[src/rtl/serial_alu_ctrl.sv]
// serial_alu_ctrl: bit-serial ALU that runs one WIDTH-bit AND/OR/ADD/SLT op LSB-first, one bit per clock
module serial_alu_ctrl #(
    parameter int WIDTH = 8
) (
    input  logic             clk,
    input  logic             rst_n,
    input  logic             start,
    input  logic             ainv,
    input  logic             binv,
    input  logic [1:0]       op,
    input  logic [WIDTH-1:0] a,
    input  logic [WIDTH-1:0] b,
    output logic             busy,
    output logic             done,
    output logic [WIDTH-1:0] result,
    output logic             ovf,
    output logic             zero
);
    localparam int CW = (WIDTH > 1) ? $clog2(WIDTH) : 1;
    localparam logic [1:0] IDLE = 2'd0;
    localparam logic [1:0] RUN  = 2'd1;
    localparam logic [1:0] DONE = 2'd2;
    logic [1:0]       state;
    logic [WIDTH-1:0] a_r, b_r, sh, sh_nxt, res_nxt;
    logic             ainv_r, binv_r, carry;
    logic [1:0]       op_r;
    logic [CW-1:0]    cnt;
    logic             ai, bi, sum, cout, slice, last, ovf_int, set;
    assign busy = state == RUN;
    assign done = state == DONE;
    // one slice step on the current bit, plus the MSB overflow/set correction
    always_comb begin
        ai      = a_r[cnt] ^ ainv_r;
        bi      = b_r[cnt] ^ binv_r;
        sum     = ai ^ bi ^ carry;
        cout    = (ai & bi) | (ai & carry) | (bi & carry);
        slice   = op_r == 2'd0 ? ai & bi : op_r == 2'd1 ? ai | bi : op_r == 2'd2 ? sum : 1'b0;
        last    = cnt == CW'(WIDTH - 1);
        ovf_int = carry ^ cout;
        set     = sum ^ ovf_int;
        sh_nxt  = sh;
        sh_nxt[cnt] = slice;
        res_nxt = op_r == 2'd3 ? {{(WIDTH-1){1'b0}}, set} : sh_nxt;
    end
    // IDLE/RUN/DONE sequencing, operand latching and result capture on the MSB edge
    always_ff @(posedge clk) begin
        if (!rst_n) begin
            state  <= IDLE;
            a_r    <= '0;
            b_r    <= '0;
            ainv_r <= 1'b0;
            binv_r <= 1'b0;
            op_r   <= 2'd0;
            cnt    <= '0;
            sh     <= '0;
            carry  <= 1'b0;
            result <= '0;
            ovf    <= 1'b0;
            zero   <= 1'b0;
        end else if (state == IDLE) begin
            if (start) begin
                a_r    <= a;
                b_r    <= b;
                ainv_r <= ainv;
                binv_r <= binv;
                op_r   <= op;
                cnt    <= '0;
                sh     <= '0;
                carry  <= binv;
                state  <= RUN;
            end
        end else if (state == RUN) begin
            sh    <= sh_nxt;
            carry <= cout;
            cnt   <= cnt + CW'(1);
            if (last) begin
                result <= res_nxt;
                ovf    <= op_r[1] & ovf_int;
                zero   <= res_nxt == '0;
                state  <= DONE;
            end
        end else begin
            state <= IDLE;
        end
    end
endmodule

[config.mk]
export PLATFORM = asap7
export DESIGN_NAME = serial_alu_ctrl
export DESIGN_NICKNAME = d
export VERILOG_FILES = /design/src/rtl/serial_alu_ctrl.sv
export SDC_FILE = /design/constraint.sdc
export NUM_CORES = 1
export LEC_CHECK = 0
export BUFFER_PORTS_ARGS = -buffer_cell BUFx4_ASAP7_75t_R
export CORE_ASPECT_RATIO = 1.2
export CORE_UTILIZATION = 45
export CORNER = TC
export CTS_BUF_LIST = BUFx2_ASAP7_75t_R
export CTS_CLUSTER_SIZE = 40
export DETAILED_ROUTE_END_ITERATION = 8
export PLACE_DENSITY = 0.66
export REMOVE_ABC_BUFFERS = 1
export SLEW_MARGIN = 20
export SYNTH_ARGS = -nofsm -noshare
export SYNTH_HDL_FRONTEND = slang
export SYNTH_SLANG_ARGS = --single-unit
[constraint.sdc]
# times in ps, capacitances in fF
create_clock -name clk -period 530 [get_ports clk]
set_clock_uncertainty 10 [all_clocks]
set_input_delay 26.5 -clock clk [delete_from_list [all_inputs] [get_ports clk]]
set_output_delay 26.5 -clock clk [all_outputs]
set_load 1 [all_outputs]
After elaboration in Yosys (flattened, before gate mapping):

Cells that the tools add are included.

* equality and inequality tests: 8
* order comparisons: 2
* add/subtract/negate cells: 1
* multiplexer cells: 24
* reduce and logical (&&, ||, !) cells: 9
* bitwise logic cells: 14

Operators with widths (number)
* 2-to-1 mux 8 bit: 4
* 2-to-1 mux 1 bit: 9
* 2-to-1 mux 3 bit: 3
* bitwise mux 8 bit: 1
* logical NOT 8 bit: 1
* 2-to-1 mux 2 bit: 4
* binary-select mux 1 bit (select 3 bit): 2
* equality test 2 bit, second input constant: 3
* AND reduction 2 bit: 3
* bitwise XOR 1 bit: 6
* AND 1 bit: 4
* equality test 2 x 1 -> 1 bit, second input constant: 2
* logical NOT 2 bit: 2
* < comparator 3 x 4 -> 1 bit, second input constant: 1
* adder 3 x 1 -> 3 bit, second input constant: 1
* demux 1 bit (select 3 bit): 1
* equality test 3 bit, second input constant: 1
* greater-or-equal comparator 3 x 1 -> 1 bit, second input constant: 1
* inequality test 3 x 1 -> 1 bit, second input constant: 1
* OR 1 bit: 3
* AND reduction 3 bit: 1
* inequality test 2 bit, second input constant: 1
* nonzero test 2 bit: 1
* logical AND 1 bit: 1
* inverter 1 bit: 1

* flip-flop bits (word level): 44
* output and inout port bits: 12

Depth between registers and ports, before layout:

* word-level depth: 11
* depth in mapped cells: 14
* mapped depth without buffers: 13

Worst setup path after synthesis:

Ideal clock, no wire load.

* path kind: register to register
* start: register cnt[1]
* end: register zero
* cell stages (with the launch flop): 14
* path slack: 48.7 ps
* arrival time: 451.6 ps
* period minus slack after synthesis: 481.3 ps
* data required time: 500.2 ps
* cells stage by stage: DFFHQNx1 > BUFx6f > NAND2x1 > OA211x2 > AO21x1 > OA21x2 > NOR2x2 > FAx1 > OR2x2 > OR3x1 > OA211x2 > OAI21x1 > AND4x1 > AO31x2

* word-level cells in the longest chain between the ends: 11

Ends and longest elaborated chain
* from (decl): line 27 `logic [CW-1:0] cnt;`
* from (signal assigned): line 75 `cnt <= cnt + CW'(1);`
* binary-select mux 1 bit (select 3 bit) (on tied branches): line 33, 34
* 2-to-1 mux 1 bit (on tied branches): line 33, 34
* bitwise XOR 1 bit (on tied branches): line 33, 34
* bitwise XOR 1 bit (2 in a row): line 35 `sum = ai ^ bi ^ carry;`
* 2-to-1 mux 1 bit (3 in a row): line 37 `slice = op_r == 2'd0 ? ai & bi : op_r == 2'd1 ? ai | bi : op_r == 2'd2 ? sum : 1'b0;`
* bitwise mux 8 bit: line 42 `sh_nxt[cnt] = slice;`
* 2-to-1 mux 8 bit: line 43 `res_nxt = op_r == 2'd3 ? {{(WIDTH-1){1'b0}}, set} : sh_nxt;`
* logical NOT 8 bit: line 79 `zero <= res_nxt == '0;`
* to (signal assigned): line 59 `zero <= 1'b0;`
* to (signal assigned): line 79
* to (decl): line 17 `output logic zero`

Parallel ways exist; a longest one is shown, timed or not. The select of a mux whose other input is x is not followed.
A chain may end at the register's enable or synchronous reset.

Final worst setup path:

* start: register cnt[2]
* end: register zero

Same word-level chain as after synthesis.

==> results.ini <==
[routing]
drtIter0Drc=45
wl_per_cell_um=1.72
routedLengthm2_um=289
wl_m3_um=356
via_per_inst=6.44
first_pass_iters=4
wirelength_um=708
drc=0
dr_wl_m4_um=47
ant_nets=0
vias=2653

[floorplanning]
core_area_um2=80.8
dieHeight_um=12.0
die-area_um2=124
std_cell_rows=36
start_util_pct=46.5
ios=35
die_x_um=10.3

[place]
port_buffers=34
place_ws_ps=19.3
dp_hpwl_um=529
place_congestion=0.550

[global_routing]
gr-usage-all-layers_pct=7.04
grt_pass1_wl_mm=1.16
grt_max_degree=43
grt_pass1_vias=2527
grt-ovfl-total=0

[synthesis]
synth-seq-area-share_pct=34.1
synth_area_per_cell_um2=0.122
synth_top_area_share_pct=34.1
netlist_instances=307
ys_top_cells_by_area=DFFHQNx1, OA211x2, NAND2x1, OR3x1, INVx1
yosys_register_bits=44
synth_top_cell_by_area=DFFHQNx1
ys_warn_count=1
synth_cell_type_count=28
syn-cell-area_um2=37.6

[sta]
worstMarginPinSlew_ps=110
hold_violations=0
setup_tns_ps=0
setup_viol=0
finalCritPeriodShare_pct=97.1
finalMaxSlewViolations=0
holdWs_ps=8.69
fmax_ghz=1.94
rsz0062_at_grt=no
fin_ws_ps=15.6
min_period_ps=514
slew_headroom_pct=65.6

[clock_network]
clkSinkCount=44
cts_inserted_buffers=5
worstSkewPairLatency_ps=57
cts_root_buf=BUFx2
cts_setup_buffers=0
cts_max_path_buffers=2
cts_tree=built
path_clk_slew_ps=42
ctsResizeCount=0
htree_levels=2

[worst_setup_path]
endpoint_kind=flip-flop
slowest_stage=DFFHQNx1
cp_data_arrival_time_ps=549
cpPeakStageDelay_ps=89
cp.required_ps=565
critical_path.startpoint_type=flip-flop
path_max_fanout=8
crit_chain=NOR2x2, OA211x2, AO21x1, OA21x2, NOR2x2, FAx1, OR2x2, OR3x1, OA211x2, OAI21x1, AND4x1, AO31x2
crit_type=reg -> reg

[outcome]
status=complete, no violations

[power_and_ir_drop]
fin_total_pwr_uw=205
p_sw_uw=65.1
power_frac_seq_pct=52.3
pwr-share-comb_pct=26.1
powerDensity_nw_per_um2=4780
vdd_drop_max_mv=1.03
p_leak_nw=39.7
sw_frac_of_total_pct=31.8
power.internal_uw=140
clkPwrFrac_pct=21.6

[cells_and_area]
areaGrowthSynthToFinish_pct=13.9
postLayoutCoreUtil_pct=53.0
n_antenna_cell=0
drive_gt1_share_pct=39.7
final_nets=363

[job]
maxCapViolations=0

[worst_hold_path]
hp-class=in -> reg

## cells in the final DEF (no fill, tap or decap)
cell and n:
BUFx2 13, DFFHQNx1 44, AND2x2 14, OAI21x1 9, AOI221x1 1, BUFx6f 1
OR3x1 22, INVx2 2, MAJx2 2, OR2x2 5, AO31x2 2, OA21x2 14
FAx1 1, NOR2x2 3, INVx3 1, AO221x1 3, AND2x4 4, AOI21x1 4
INVx1 39, NOR2x1 14, NAND2x1 30, BUFx3 3, OA211x2 36, AND3x1 9
OR4x1 1, AOI211x1 3, AO32x1 3, AND4x1 4, BUFx4 34, AO21x2 1
NOR3x1 2, AO21x1 16
## routing by layer
layer  vias to the layer above  share of wire, %  global-route usage (%)
M1                        1114                 -                       -
M2                        1423                41                    15.1
M3                         101                50                    14.8
M4                          15               6.6                    2.63
M5                           0               2.0                    1.58
M6                           0                 0                       0
M7                           -                 0                       0
## registers in the layout, indices dropped and copies added (netlist names), 2 cells and up
signal / count
state: 2
sh: 8
result: 8
a_r: 8
op_r: 2
b_r: 8
cnt: 3
## what timing repair did
action	CTS	global route
hold buffers	8	0
endpoints found under the setup margin	0	0
endpoints found under the hold margin	8	0
## path summary, 6_finish.rpt
kind | startpoint | endpoint | slack [ps] | depth (start not counted)
max reg2reg | cnt[2] | zero | 16 | 12
max | cnt[2] | zero | 16 | 12
min reg2reg | result[0] | result[0] | 47 | 1
min | a[4] | a_r[4] | 9 | 3
## kinds of logic after synthesis
logic type | count (synthesis) | share of synthesized area, %
flip-flops | 44 | 34.1
buffers and inverters | 60 | 9.58
AO/OA/AOI/OAI | 92 | 28.3
AND/OR/NAND/NOR | 108 | 26.8
adder cells (fa/ha/maj) | 3 | 1.24
## synthesized netlist by cell type
library cell / n
DFFHQNx1: 44
INVx1: 39
OA211x2: 36
NAND2x1: 30
OR3x1: 22
AO21x1: 16
BUFx2: 16
AND2x2: 14
NOR2x1: 14
OA21x2: 14
AND3x1: 9
OAI21x1: 9
BUFx6f: 5
OR2x2: 5
AND2x4: 4
AND4x1: 4
AOI21x1: 4
AO221x1: 3
AO32x1: 3
AOI211x1: 3
NOR2x2: 3
AO31x2: 2
MAJx2: 2
NOR3x1: 2
AO21x2: 1
AOI221x1: 1
FAx1: 1
OR4x1: 1
## power groups by stage
stage	Clock (mW)	Sequential [mW]	Combinational, mW
2_1_floorplan	0	0.113	0.0394
3_3_place_gp	0	0.112	0.0521
3_5_place_dp	0	0.112	0.0523
4_1_cts	0.0453	0.107	0.0534
5_1_grt	0.0481	0.107	0.0559
6_report	0.0442	0.107	0.0535
## critical path: cells and delay by family (launching register included)
kind	cells	cell delay, ps
DFF	1	89
and+or+nand+nor	5	154
adders and majority gates	1	75
AOI/OAI and AO/OA	6	173
## per-stage QoR
step | instance area (µm²) | std cells
2_1_floorplan | 35.7 | 286
3_3_place_gp | 41.7 | 396
3_5_place_dp | 41.7 | 396
4_1_cts | 42.8 | 412
5_1_grt | 42.8 | 412
6_report | 42.8 | 412
## cell type report
type                            instances  area (µm²)
Clock buffer                            5       0.365
Clock inverter                          3       0.190
Fill cell                             450        38.0
Inverter                               39        1.71
Multi-Input combinational cell        203        21.2
Sequential cell                        44        12.8
Tap cell                               72        2.10
Timing Repair Buffer                   46        4.46
Note: power is estimated with default switching activity, not from simulation.
